## src/rtl/fsm_pattern_tx_if.sv

```systemverilog
// fsm_pattern_tx_if
//   Handshake/data bundle between a pattern-transmitter controller and the
//   fsm_pattern_tx serial bit-pattern transmitter.
//
//   Signals:
//     start    - begin a transfer (sampled by the transmitter only when idle)
//     pattern  - parallel bits to send; bit len-1 goes out first
//     len      - pattern bits per pass (clamped to WIDTH by the transmitter)
//     repeats  - extra passes; total passes = repeats + 1
//     abort    - cancel the transfer in progress
//     ser_out  - serial data bit (0 whenever ser_valid is 0)
//     ser_valid- ser_out carries a pattern bit
//     busy     - transmitter is not idle
//     done     - one-cycle pulse at normal completion
//
//   Modports:
//     master - controller side (drives start/pattern/len/repeats/abort)
//     slave  - transmitter side (drives ser_out/ser_valid/busy/done)
interface fsm_pattern_tx_if #(
  parameter int WIDTH = 8,
  parameter int LEN_W = $clog2(WIDTH + 1),
  parameter int REP_W = 4
);
  logic             start;
  logic [WIDTH-1:0] pattern;
  logic [LEN_W-1:0] len;
  logic [REP_W-1:0] repeats;
  logic             abort;
  logic             ser_out;
  logic             ser_valid;
  logic             busy;
  logic             done;

  modport master (
    output start, pattern, len, repeats, abort,
    input  ser_out, ser_valid, busy, done
  );

  modport slave (
    input  start, pattern, len, repeats, abort,
    output ser_out, ser_valid, busy, done
  );
endinterface

```

## src/rtl/fsm_pattern_tx.sv

```systemverilog
// fsm_pattern_tx
//   Serial bit-pattern transmitter. On a start strobe in IDLE it latches a
//   parallel pattern, an effective length L = min(len, WIDTH) and a repeat
//   count, then shifts the pattern out MSB-first (bit L-1 down to bit 0),
//   one bit per clock, for repeats+1 back-to-back passes. A one-cycle done
//   pulse marks normal completion; abort cancels silently. A start with
//   len = 0 produces only the done pulse.
//
//   Ports:
//     clk   - single clock, rising edge
//     reset - synchronous, active-high; priority over every other input
//     bus   - fsm_pattern_tx_if.slave (start/pattern/len/repeats/abort in,
//             ser_out/ser_valid/busy/done out, all outputs registered)
module fsm_pattern_tx #(
  parameter int WIDTH = 8,
  parameter int LEN_W = $clog2(WIDTH + 1),
  parameter int REP_W = 4
) (
  input  logic          clk,
  input  logic          reset,
  fsm_pattern_tx_if.slave bus
);

  localparam logic [LEN_W-1:0] WIDTH_L = LEN_W'(WIDTH);
  localparam logic [LEN_W-1:0] LEN_ONE = LEN_W'(1);
  localparam logic [REP_W-1:0] REP_ONE = REP_W'(1);
  localparam logic [WIDTH-1:0] ONE_W   = {{(WIDTH-1){1'b0}}, 1'b1};

  typedef enum logic [1:0] {
    IDLE  = 2'd0,
    SHIFT = 2'd1,
    DONE  = 2'd2
  } state_t;

  // Clamp a requested length to the physical pattern width.
  function automatic logic [LEN_W-1:0] sat_len(input logic [LEN_W-1:0] l);
    if (l > WIDTH_L) return WIDTH_L;
    return l;
  endfunction

  // Select bit 'pos' of a pattern. Done with a mask so the index width
  // need not match the pattern width.
  function automatic logic bit_at(input logic [WIDTH-1:0] p,
                                  input logic [LEN_W-1:0] pos);
    return |(p & (ONE_W << pos));
  endfunction

  state_t           state;
  logic [LEN_W-1:0] bit_idx;   // position within the pass, 0 = first bit sent
  logic [REP_W-1:0] pass_cnt;  // passes completed so far, 0..repeats
  logic             ser_out_q;
  logic             ser_valid_q;
  logic             busy_q;
  logic             done_q;

  // Latched transfer parameters (data only, never reset).
  logic [WIDTH-1:0] pat_q;
  logic [LEN_W-1:0] len_q;
  logic [REP_W-1:0] rep_q;

  logic [LEN_W-1:0] len_eff;
  logic             accept;
  logic             first_bit;
  logic             restart_bit;
  logic [LEN_W-1:0] next_idx;
  logic             next_bit;
  logic             last_bit;
  logic             last_pass;

  assign len_eff     = sat_len(bus.len);
  assign accept      = (state == IDLE) && bus.start && (len_eff != '0);
  // First bit comes straight from the input pattern so it can be
  // registered on the same edge that accepts the start.
  assign first_bit   = bit_at(bus.pattern, len_eff - LEN_ONE);
  assign restart_bit = bit_at(pat_q, len_q - LEN_ONE);
  assign next_idx    = bit_idx + LEN_ONE;
  assign next_bit    = bit_at(pat_q, len_q - LEN_ONE - next_idx);
  assign last_bit    = (bit_idx == len_q - LEN_ONE);
  assign last_pass   = (pass_cnt == rep_q);

  always_ff @(posedge clk) begin
    if (accept) begin
      pat_q <= bus.pattern;
      len_q <= len_eff;
      rep_q <= bus.repeats;
    end
  end

  always_ff @(posedge clk) begin
    if (reset) begin
      state       <= IDLE;
      bit_idx     <= '0;
      pass_cnt    <= '0;
      ser_out_q   <= 1'b0;
      ser_valid_q <= 1'b0;
      busy_q      <= 1'b0;
      done_q      <= 1'b0;
    end else begin
      case (state)
        IDLE: begin
          ser_out_q   <= 1'b0;
          ser_valid_q <= 1'b0;
          busy_q      <= 1'b0;
          done_q      <= 1'b0;
          bit_idx     <= '0;
          pass_cnt    <= '0;
          if (bus.start) begin
            if (len_eff != '0) begin
              ser_out_q   <= first_bit;
              ser_valid_q <= 1'b1;
              busy_q      <= 1'b1;
              state       <= SHIFT;
            end else begin
              // Empty transfer: report completion without sending bits.
              busy_q <= 1'b1;
              done_q <= 1'b1;
              state  <= DONE;
            end
          end
        end

        SHIFT: begin
          if (bus.abort) begin
            ser_out_q   <= 1'b0;
            ser_valid_q <= 1'b0;
            busy_q      <= 1'b0;
            bit_idx     <= '0;
            pass_cnt    <= '0;
            state       <= IDLE;
          end else if (last_bit) begin
            if (!last_pass) begin
              // Next pass starts on the very next cycle, no gap.
              pass_cnt  <= pass_cnt + REP_ONE;
              bit_idx   <= '0;
              ser_out_q <= restart_bit;
            end else begin
              ser_out_q   <= 1'b0;
              ser_valid_q <= 1'b0;
              done_q      <= 1'b1;
              bit_idx     <= '0;
              pass_cnt    <= '0;
              state       <= DONE;
            end
          end else begin
            bit_idx   <= next_idx;
            ser_out_q <= next_bit;
          end
        end

        DONE: begin
          // start and abort are both ignored here.
          ser_out_q   <= 1'b0;
          ser_valid_q <= 1'b0;
          busy_q      <= 1'b0;
          done_q      <= 1'b0;
          state       <= IDLE;
        end

        default: begin
          ser_out_q   <= 1'b0;
          ser_valid_q <= 1'b0;
          busy_q      <= 1'b0;
          done_q      <= 1'b0;
          bit_idx     <= '0;
          pass_cnt    <= '0;
          state       <= IDLE;
        end
      endcase
    end
  end

  assign bus.ser_out   = ser_out_q;
  assign bus.ser_valid = ser_valid_q;
  assign bus.busy      = busy_q;
  assign bus.done      = done_q;

endmodule

```

## src/flat_wrapper.sv

```systemverilog
// flat-port wrapper written by rule: the top's interface ports become plain ports
module fsm_pattern_tx_flat 
#(
  parameter int WIDTH = 8,
  parameter int LEN_W = $clog2(WIDTH + 1),
  parameter int REP_W = 4
)
  (clk, reset, bus_start, bus_pattern, bus_len, bus_repeats, bus_abort, bus_ser_out, bus_ser_valid, bus_busy, bus_done);
  fsm_pattern_tx_if #(.WIDTH(WIDTH), .LEN_W(LEN_W), .REP_W(REP_W)) bus_i ();
  input  logic clk;
  input  logic reset;
  input wire logic [$bits(bus_i.start)-1:0] bus_start;
  input wire logic [$bits(bus_i.pattern)-1:0] bus_pattern;
  input wire logic [$bits(bus_i.len)-1:0] bus_len;
  input wire logic [$bits(bus_i.repeats)-1:0] bus_repeats;
  input wire logic [$bits(bus_i.abort)-1:0] bus_abort;
  output wire logic [$bits(bus_i.ser_out)-1:0] bus_ser_out;
  output wire logic [$bits(bus_i.ser_valid)-1:0] bus_ser_valid;
  output wire logic [$bits(bus_i.busy)-1:0] bus_busy;
  output wire logic [$bits(bus_i.done)-1:0] bus_done;
  assign bus_i.start = bus_start;
  assign bus_i.pattern = bus_pattern;
  assign bus_i.len = bus_len;
  assign bus_i.repeats = bus_repeats;
  assign bus_i.abort = bus_abort;
  assign bus_ser_out = bus_i.ser_out;
  assign bus_ser_valid = bus_i.ser_valid;
  assign bus_busy = bus_i.busy;
  assign bus_done = bus_i.done;
  fsm_pattern_tx #(.WIDTH(WIDTH), .LEN_W(LEN_W), .REP_W(REP_W)) u_core (.clk(clk), .reset(reset), .bus(bus_i));
endmodule
```

## config.mk

```make
export PLATFORM = asap7
export DESIGN_NAME = fsm_pattern_tx_flat
export DESIGN_NICKNAME = d
export VERILOG_FILES = /design/src/rtl/fsm_pattern_tx_if.sv /design/src/rtl/fsm_pattern_tx.sv /design/src/flat_wrapper.sv
export SDC_FILE = /design/constraint.sdc
export NUM_CORES = 1
export LEC_CHECK = 0
export BUFFER_PORTS_ARGS = -buffer_cell BUFx4_ASAP7_75t_R
export CORE_ASPECT_RATIO = 1.2
export CORE_MARGIN = 2
export CORE_UTILIZATION = 30
export CORNER = TC
export CTS_BUF_LIST = BUFx8_ASAP7_75t_R
export DETAILED_ROUTE_END_ITERATION = 7
export PLACE_DENSITY = 0.54
export SLEW_MARGIN = 0
export SYNTH_ARGS = -nofsm -noshare
export SYNTH_HDL_FRONTEND = slang
export SYNTH_SLANG_ARGS = --single-unit
```

## constraint.sdc

```tcl
# times in ps, capacitances in fF
create_clock -name clk -period 720 [get_ports clk]
set_input_delay 72 -clock clk [delete_from_list [all_inputs] [get_ports clk]]
set_output_delay 72 -clock clk [all_outputs]
set_load 1 [all_outputs]
```

==> results of run 1 <==
[where the power goes]
part / switching (mW) / internal, mW / total (mW)
logic: 0.0248 / 0.0294 / 0.0542
clock network: 0.0197 / 0.0292 / 0.0490
registers: 0.00731 / 0.0593 / 0.0666
total: 0.0518 / 0.118 / 0.170
[layout make-up]
type | instances | area (um^2)
clock buffers | 6 | 1.05
multi-input cells | 143 | 15.2
repair buffers | 23 | 2.35
fillers | 435 | 53.2
inverters | 29 | 1.28
clock inverters | 2 | 0.146
flip-flops and latches | 30 | 8.75
well taps | 74 | 2.16
[cell usage after synthesis]
library cell  instances  area share (%)
BUFx6f                1            0.56
NOR2x1               16             5.4
AND3x1                6             2.0
OA22x2                1            0.56
OA211x2               9             4.0
AO221x1               3             1.7
AND3x2                1            0.39
BUFx2                 6             1.7
AOI21x1               3             1.3
OR2x2                 2            0.67
OR3x1                 9             3.0
XOR2x2                2             1.2
XNOR2x1               3             2.0
INVx1                28             4.7
XNOR2x2               9             5.6
AO32x1                5             2.2
FAx1                  2             1.6
OA21x2               13             5.1
AOI211x1              2             1.3
INVx2                 1            0.22
OAI21x1               2            0.90
BUFx3                 1            0.34
AND2x2               13             4.4
NAND2x1              10             3.4
OR4x1                 4             1.6
AND4x1                2            0.79
OAI22x1               2             1.1
DFFHQNx1             30              34
AO21x1               23             7.8
AOI22x1               1            0.56
[flip-flops by register name, summed over array words and instances, names as in the netlist]
signal	flops
u_core.bit_idx	4
u_core.bus.busy	1
u_core.state	2
u_core.len_q	4
u_core.bus.ser_valid	1
u_core.pass_cnt	4
u_core.bus.done	1
u_core.rep_q	4
u_core.bus.ser_out	1
u_core.pat_q	8
[cells by family (layout without fill, tap and decap cells)]
logic type,count (synthesis),in the layout,synth area share (%)
DFF,30,30,33.7
adders and majority gates,2,2,1.57
buffers and inverters,37,60,7.53
AOI/OAI and AO/OA,64,64,26.7
xor gates and xnor gates,14,14,8.83
and+or+nand+nor,63,63,21.6
[worst max-delay path, cell delays in order, from the launching register on]
cell and delay [ps]:
DFFHQNx1 100, XNOR2x2 52, FAx1 99, OR3x1 59
OA21x2 40, OR3x1 32, OA211x2 35
[final timing paths]
check,start,endpoint,slack [ps],cells past startpoint
setup / recovery,u_core.len_q[1]$_DFFE_PP_,u_core.pass_cnt[0]$_SDFFE_PP0P_,297,6
hold / removal,reset,u_core.state[0]$_SDFFE_PP0P_,44,2
setup reg to reg,u_core.len_q[1]$_DFFE_PP_,u_core.pass_cnt[0]$_SDFFE_PP0P_,297,6
hold reg to reg,u_core.len_q[2]$_DFFE_PP_,u_core.len_q[2]$_DFFE_PP_,58,1
[metal layers]
| metal | up-vias | share of wire, % | track usage, % |
|---|---|---|---|
| M7 | - | 0 | 0 |
| M6 | 0 | 0 | 0 |
| M5 | 0 | 4.5 | 1.63 |
| M4 | 16 | 5.5 | 1.46 |
| M3 | 58 | 45 | 6.56 |
| M2 | 939 | 45 | 7.92 |
| M1 | 750 | - | - |
[metrics by stage]
step	area [um^2]	instances
2_1_floorplan	25.9	210
3_3_place_gp	29.8	299
3_5_place_dp	29.8	299
4_1_cts	31.0	307
5_1_grt	31.0	307
6_report	31.0	307
[layout by cell type (no fill, tap or decap), types with 4 or more instances in the layout]
cell type,count
OA21x2,13
AND2x2,13
OR4x1,4
AO21x1,23
INVx1,28
BUFx8,6
AO32x1,5
OA211x2,9
OR3x1,9
XNOR2x2,9
AND3x1,6
DFFHQNx1,30
BUFx4,23
NOR2x1,16
NAND2x1,10
==> flow_metrics.py, run 1 <==
metrics = {
    "synth": {
        "synth_nets": 232,
        "synth-seq-area-share_pct": 33.7,
        "synth_seq_cells": 30,
        "ys_warn_count": 1,
        "netlist_instances": 210,
        "synth_area_per_cell_um2": 0.124,
        "synth_cell_types": 30,
        "synth_area_um2": 25.9,
    },
    "floorplanning": {
        "die_h_um": 14.2,
        "dieArea_um2": 177,
        "pin_count": 24,
        "rows": 37,
        "core_um2": 84.2,
        "fp.dieW_um": 12.5,
        "start_util_pct": 30.8,
    },
    "grt": {
        "grt_max_degree": 28,
        "grtUsageTotal_pct": 3.58,
        "grt_overflow": 0,
        "grt_pass1_vias": 1643,
        "grt_pass1_wl_um": 811,
    },
    "power": {
        "p_leak_nw": 25.7,
        "finalPower_mw": 0.170,
        "power_density_mw_per_mm2": 5480,
        "peakVddDrop_mv": 1.23,
    },
    "clocking": {
        "clock_path_buffers": 2,
        "cts_setup_buffers": 0,
        "clk_pin_slew_ps": 15,
        "cts_num_sinks": 30,
        "cts-root-buf": "BUFx8",
        "clk_latency_ps": 48,
        "cts_max_level": 2,
        "cts_hold_buf": 0,
        "ctsResizeCount": 0,
        "cts_tree": "done",
        "cts-buffers-inserted": 5,
    },
    "cells_and_area": {
        "area_growth_pct": 19.4,
        "nNetsFinal": 254,
        "drive_gt1_share_pct": 35.2,
        "final_core_util_pct": 36.8,
        "num_antenna_cells": 0,
    },
    "critical_path": {
        "worstPathArrival_ps": 465,
        "critPathMaxFanout": 13,
        "cp-start-kind": "flop",
        "cp-end-kind": "flop",
        "critPathKind": "reg -> reg",
        "required_ps": 762,
    },
    "route": {
        "ant_nets": 0,
        "routed_wl_um": 493,
        "vias_per_cell": 5.74,
        "drtIter0Drc": 30,
        "drt_pass1_iterations": 2,
        "dr_wl_m3_um": 222,
        "route.detailed.drc": 0,
        "m2_length_um": 221,
        "route.vias.total": 1763,
        "wl_m4_um": 27,
        "detail_route.wl_per_cell_um": 1.61,
    },
    "place": {
        "place_hpwl_um": 391,
        "port-buffer-count": 23,
        "dp_slack_ps": 292,
        "gp_congestion": 0.544,
    },
    "timing": {
        "setup_viol": 0,
        "tns_ps": 0,
        "fin_crit_ps": 423,
        "maxSlewViolCount": 0,
        "fin_hold_ws_ps": 43.9,
        "hold_viol": 0,
        "period_share_pct": 58.7,
        "relSlewSlack_pct": 27.8,
        "rsz0062_at_grt": "no",
        "fin_skew_ps": 2.42,
        "worstMarginPinSlew_ps": 231,
        "layout_setup_ws_ps": 297,
        "clock.fmax_mhz": 2370,
    },
    "run": {
        "cap_violations": 0,
    },
    "min_path": {
        "min_path_type": "in -> reg",
    },
    "status": {
        "status": "completed",
    },
}
Power figures use the tool's default switching activity.
==> run 2: changes to the inputs <==
--- a/config.mk
+++ b/config.mk
@@ -12,7 +12,7 @@
 export CORNER = TC
 export CTS_BUF_LIST = BUFx8_ASAP7_75t_R
 export DETAILED_ROUTE_END_ITERATION = 7
-export PLACE_DENSITY = 0.54
+export PLACE_DENSITY = 0.55
 export SLEW_MARGIN = 0
 export SYNTH_ARGS = -nofsm -noshare
 export SYNTH_HDL_FRONTEND = slang
==> constraint.sdc (replaced) <==
# times in ps, capacitances in fF
create_clock -name clk -period 375 [get_ports clk]
set_input_delay 37.5 -clock clk [delete_from_list [all_inputs] [get_ports clk]]
set_output_delay 37.5 -clock clk [all_outputs]
set_load 1 [all_outputs]
==> run 2 against run 1 <==
  * Global-route usage about the same
  * Worst setup slack lost 290 ps
  * Sequential power rose by 88%
  * Hold slack worse by 35 ps
  * Register-to-register slack got worse by 290 ps
  * Wire length grew 0.81%
  * Die area is the same
  * Sequential share of layout area shrank 1.3 points
  * Count of clock-buffer cells in the layout down 1
  * Combinational power rose by 130%
  * Non-clock buffer count is 15 higher
  * Design area up 4.7%
==> flow_metrics.py, run 2 (synthesized netlist as in run 1, its figures left out) <==
metrics = {
    "status": {
        "status": "completed",
    },
    "power": {
        "finalPower_mw": 0.335,
        "seq_power_share_pct": 37.3,
        "p_leak_nw": 28.2,
        "power_density_mw_per_mm2": 10300,
        "clkPwrFrac_pct": 25.4,
        "pwr-share-comb_pct": 37.3,
        "p_switching_mw": 0.104,
        "peakVddDrop_mv": 1.92,
        "switching_share_pct": 31.0,
        "p_int_mw": 0.231,
    },
    "grt": {
        "grt_pass1_wl_um": 807,
        "grtUsageTotal_pct": 3.56,
        "grt_max_degree": 18,
        "grt_overflow": 0,
        "grt_pass1_vias": 1692,
    },
    "timing": {
        "setup_viol": 0,
        "layout_setup_ws_ps": 5.66,
        "tns_ps": 0,
        "maxSlewViolCount": 0,
        "hold_viol": 0,
        "rsz0062_at_grt": "yes",
        "period_share_pct": 98.5,
        "relSlewSlack_pct": 67.1,
        "fin_crit_ps": 369,
        "worstMarginPinSlew_ps": 105,
        "fin_skew_ps": 2.45,
        "clock.fmax_mhz": 2710,
    },
    "clocking": {
        "cts-buffers-inserted": 5,
        "cts_tree": "done",
        "cts_max_level": 2,
        "cts_num_sinks": 30,
        "clk_pin_slew_ps": 15,
        "clk_latency_ps": 48,
        "clock_path_buffers": 2,
        "cts_hold_buf": 0,
        "cts-root-buf": "BUFx8",
    },
    "critical_path": {
        "regToRegStartpoint": "u_core.len_q[0]$_DFFE_PP_",
        "critPathKind": "reg -> reg",
        "crit_end": "u_core.bit_idx[1]$_SDFFE_PP0N_",
        "reg2regPathDepth": 10,
        "worstPathArrival_ps": 412,
        "startpoint": "u_core.len_q[0]$_DFFE_PP_",
        "critPathMaxFanout": 4,
        "cp-end-kind": "flop",
        "r2r_slack_ps": 6,
        "required_ps": 418,
        "cp-start-kind": "flop",
        "timing.rr.end": "u_core.bit_idx[1]$_SDFFE_PP0N_",
    },
    "cells_and_area": {
        "largest_register_ff_count": 8,
        "final_core_util_pct": 38.5,
        "stdcell_area_um2": 32.4,
        "num_antenna_cells": 0,
        "n_fill_cell": 444,
        "mostFrequentLayoutCells": "DFFHQNx1 (30), INVx1 (28), AO21x1 (23), BUFx4 (23), NOR2x1 (15)",
        "top_register": "u_core.pat_q",
        "nNetsFinal": 270,
        "area_growth_pct": 25.0,
        "final_common_cell": "DFFHQNx1",
        "drive_gt1_share_pct": 39.8,
    },
    "floorplanning": {
        "fp.dieW_um": 12.5,
        "dieArea_um2": 177,
        "pin_count": 24,
        "core_um2": 84.2,
        "die_h_um": 14.2,
        "start_util_pct": 30.8,
        "rows": 37,
    },
    "route": {
        "ant_nets": 0,
        "vias_per_cell": 5.62,
        "drtIter0Drc": 29,
        "drt_pass1_iterations": 3,
        "routed_wl_um": 497,
        "detail_route.wl_per_cell_um": 1.54,
        "route.detailed.drc": 0,
        "route.vias.total": 1816,
    },
    "place": {
        "gp_congestion": 0.525,
        "dp_slack_ps": 8.55,
        "port-buffer-count": 23,
        "place_area_um2": 30.8,
        "place_hpwl_um": 397,
    },
    "min_path": {
        "hold_depth": 2,
        "min_path_type": "in -> reg",
    },
    "run": {
        "cap_violations": 0,
    },
}
run 2: worst min path at each step:
stage / from / end / slack (ps)
floorplan: reset / u_core.state[0]$_SDFFE_PP0P_ / 32
finish: reset / u_core.state[0]$_SDFFE_PP0P_ / 9
global placement: u_core.len_q[2]$_DFFE_PP_ / u_core.len_q[2]$_DFFE_PP_ / 59
CTS: reset / u_core.state[0]$_SDFFE_PP0P_ / 8
global route: reset / u_core.state[0]$_SDFFE_PP0P_ / 8
detailed placement: u_core.len_q[2]$_DFFE_PP_ / u_core.len_q[2]$_DFFE_PP_ / 59
run 2: layout make-up:
class / count / area, um^2 / area share [%]
clock inverters: 3 / 0.190 / 0.585
flip-flops and latches: 30 / 8.75 / 27.0
clock buffers: 5 / 0.875 / 2.70
well taps: 74 / 2.16 / 6.65
repair buffers: 38 / 3.78 / 11.6
inverters: 29 / 1.28 / 3.96
multi-input cells: 144 / 15.4 / 47.5
run 2: through the flow:
step / hold WS [ps] / cells
after floorplan: 32.2 / 210
after global placement: 59.1 / 309
after detailed placement: 58.6 / 309
after CTS: 8.07 / 317
after global routing: 7.52 / 323
final: 9.04 / 323
run 2: metal layers:
layer	vias to the layer above	wire length [um]	global-route usage (%)
M1	783	-	-
M2	971	215	7.73
M3	46	230	6.59
M4	16	26	1.33
M5	0	24	1.81
M6	0	0	0
M7	-	0	0
run 2: worst max-delay path, cell delays in order (launching register included):
cell      delay, ps
DFFHQNx1         63
BUFx3            28
NAND2x1          14
XNOR2x2          44
FAx1             51
INVx1            19
OR3x1            40
BUFx3            26
OA211x2          33
OA21x2           24
OA21x2           23
run 2: repair_timing:
item	in CTS	in global routing
resized for setup	0	1
setup endpoints to repair	0	6
setup buffers	0	5
run 2: power by group through the flow:
| stage | sequential, mW | combinational, mW | clock [mW] |
|---|---|---|---|
| CTS | 0.125 | 0.116 | 0.0861 |
| detailed placement | 0.128 | 0.116 | 0 |
| floorplan | 0.126 | 0.0957 | 0 |
| global route | 0.126 | 0.131 | 0.0891 |
| global placement | 0.128 | 0.116 | 0 |
| finish | 0.125 | 0.125 | 0.0849 |
==> run 3: changes to the inputs <==
--- a/config.mk
+++ b/config.mk
@@ -13,6 +13,7 @@
 export CTS_BUF_LIST = BUFx8_ASAP7_75t_R
 export DETAILED_ROUTE_END_ITERATION = 7
 export PLACE_DENSITY = 0.55
+export SETUP_SLACK_MARGIN = 30.0
 export SLEW_MARGIN = 0
 export SYNTH_ARGS = -nofsm -noshare
 export SYNTH_HDL_FRONTEND = slang
==> run 3 against run 2 <==
  * Critical path depth did not move
  * Maximum frequency is 1.9% higher
  * Hold slack improved by 0.54 ps
  * Wire length increased by 5.2%
  * Sequential share of layout area is 0.58 points lower
  * First-iteration DRC count is 86% higher
  * Utilization rose by 0.85 points
  * Largest power group is now combinational cells
  * Highest routed layer unchanged
==> flow_metrics.py, run 3 (synthesized netlist as in run 1, its figures left out) <==
metrics = {
    "status": {
        "status": "completed",
    },
    "cells_and_area": {
        "final_common_cell": "DFFHQNx1",
        "area_growth_pct": 27.8,
        "mostFrequentLayoutCells": "DFFHQNx1 (30), INVx1 (28), AO21x1 (23), BUFx4 (23), BUFx3 (19)",
        "top_register": "u_core.pat_q",
        "largest_register_ff_count": 8,
        "layout.area.seq_um2": 8.75,
        "num_antenna_cells": 0,
        "n_fill_cell": 428,
        "multi_input_area_um2": 15.5,
        "nNetsFinal": 276,
        "drive_gt1_share_pct": 41.6,
        "stdcell_area_um2": 33.1,
        "fin_cells": 329,
    },
    "place": {
        "gp_congestion": 0.528,
        "port-buffer-count": 23,
        "place_area_um2": 30.8,
        "dp_cells": 309,
        "place_hpwl_um": 406,
    },
    "power": {
        "finalPower_mw": 0.348,
        "switching_share_pct": 30.5,
        "p_leak_nw": 29.4,
        "power_density_mw_per_mm2": 10500,
        "pwr-share-comb_pct": 37.2,
        "p_switching_mw": 0.106,
        "p_int_mw": 0.242,
        "clkPwrFrac_pct": 27.0,
        "peakVddDrop_mv": 2.02,
        "seq_power_share_pct": 35.8,
    },
    "critical_path": {
        "critPathKind": "reg -> reg",
        "required_ps": 420,
        "worstPathArrival_ps": 408,
        "cp-start-kind": "flop",
        "r2r_slack_ps": 12,
        "cp-end-kind": "flop",
        "critPathMaxFanout": 5,
    },
    "route": {
        "drtIter0Drc": 54,
        "vias_per_cell": 5.75,
        "drt_pass1_iterations": 2,
        "detail_route.wl_per_cell_um": 1.59,
        "route.vias.total": 1892,
        "ant_nets": 0,
        "routed_wl_um": 523,
        "route.detailed.drc": 0,
    },
    "clocking": {
        "clk_latency_ps": 48,
        "cts-root-buf": "BUFx8",
        "cts_tree": "done",
        "cts-buffers-inserted": 5,
        "cts_max_level": 2,
        "cts_hold_buf": 0,
        "clock_path_buffers": 2,
        "cts_num_sinks": 30,
        "clk_pin_slew_ps": 15,
    },
    "timing": {
        "fin_crit_ps": 363,
        "worstMarginPinSlew_ps": 104,
        "setup_viol": 0,
        "fin_hold_ws_ps": 9.58,
        "maxSlewViolCount": 0,
        "hold_viol": 0,
        "period_share_pct": 96.7,
        "rsz0062_at_grt": "yes",
        "clock.fmax_mhz": 2760,
        "fin_skew_ps": 2.07,
        "relSlewSlack_pct": 67.6,
    },
    "grt": {
        "grt_overflow": 0,
        "grtUsageTotal_pct": 3.77,
        "grt_pass1_wl_um": 850,
        "grt_pass1_vias": 1798,
        "grt_max_degree": 18,
    },
    "floorplanning": {
        "rows": 37,
        "dieArea_um2": 177,
        "fp.dieW_um": 12.5,
        "die_h_um": 14.2,
        "pin_count": 24,
        "core_um2": 84.2,
        "start_util_pct": 30.8,
    },
    "min_path": {
        "min_path_type": "in -> reg",
    },
    "run": {
        "cap_violations": 0,
    },
}
## run 3: final timing paths
kind	start	end	cells past startpoint
max	u_core.bit_idx[0]$_SDFFE_PP0N_	u_core.bit_idx[1]$_SDFFE_PP0N_	10
min	reset	u_core.state[0]$_SDFFE_PP0P_	2
max reg2reg	u_core.bit_idx[0]$_SDFFE_PP0N_	u_core.bit_idx[1]$_SDFFE_PP0N_	10
min reg2reg	u_core.len_q[2]$_DFFE_PP_	u_core.len_q[2]$_DFFE_PP_	1
## run 3: critical path: stages (launching register included)
cell and delay [ps]:
DFFHQNx1 56, BUFx3 29, OR3x1 32, AND2x2 27
FAx1 50, INVx1 20, OR3x1 40, BUFx3 25
OA211x2 33, OA21x2 25, OA21x2 23
## run 3: power groups by stage
stage                     Clock [mW]  Sequential, mW  Combinational [mW]
final                         0.0939           0.125               0.129
after global routing          0.0985           0.126               0.136
after detailed placement           0           0.128               0.116
after CTS                     0.0954           0.125               0.119
after global placement             0           0.128               0.116
after floorplan                    0           0.126              0.0957
## run 3: per-layer routing
metal	part of all wire, %	wire [um]	track usage, %
M2	42	218	8.07
M3	48	252	7.15
M4	5.7	30	1.44
M5	4.4	23	1.81
M6	0	0	0
M7	0	0	0
## run 3: per-stage QoR
stage	TNS, ps	worst slack (ps)	utilization [%]
after floorplan	-22.9	-12.4	-
after global placement	0	14.1	36.6
after detailed placement	0	9.29	36.6
after CTS	0	10.7	38.3
after global routing	-18.9	-6.13	39.4
final	0	12.5	39.4
## run 3: cell type report
| class | count | share of cell area, % |
|---|---|---|
| multi-input cells | 144 | 46.6 |
| flip-flops and latches | 30 | 26.4 |
| repair buffers | 44 | 13.0 |
| well taps | 74 | 6.51 |
| inverters | 29 | 3.87 |
| clock buffers | 6 | 3.17 |
| clock inverters | 2 | 0.440 |
## run 3: repair_timing
action                     4_1_cts  5_1_grt
gates cloned                     1        0
resized for setup                0        2
pin swaps                        2        4
setup buffers                    2        9
setup endpoints to repair       12       13
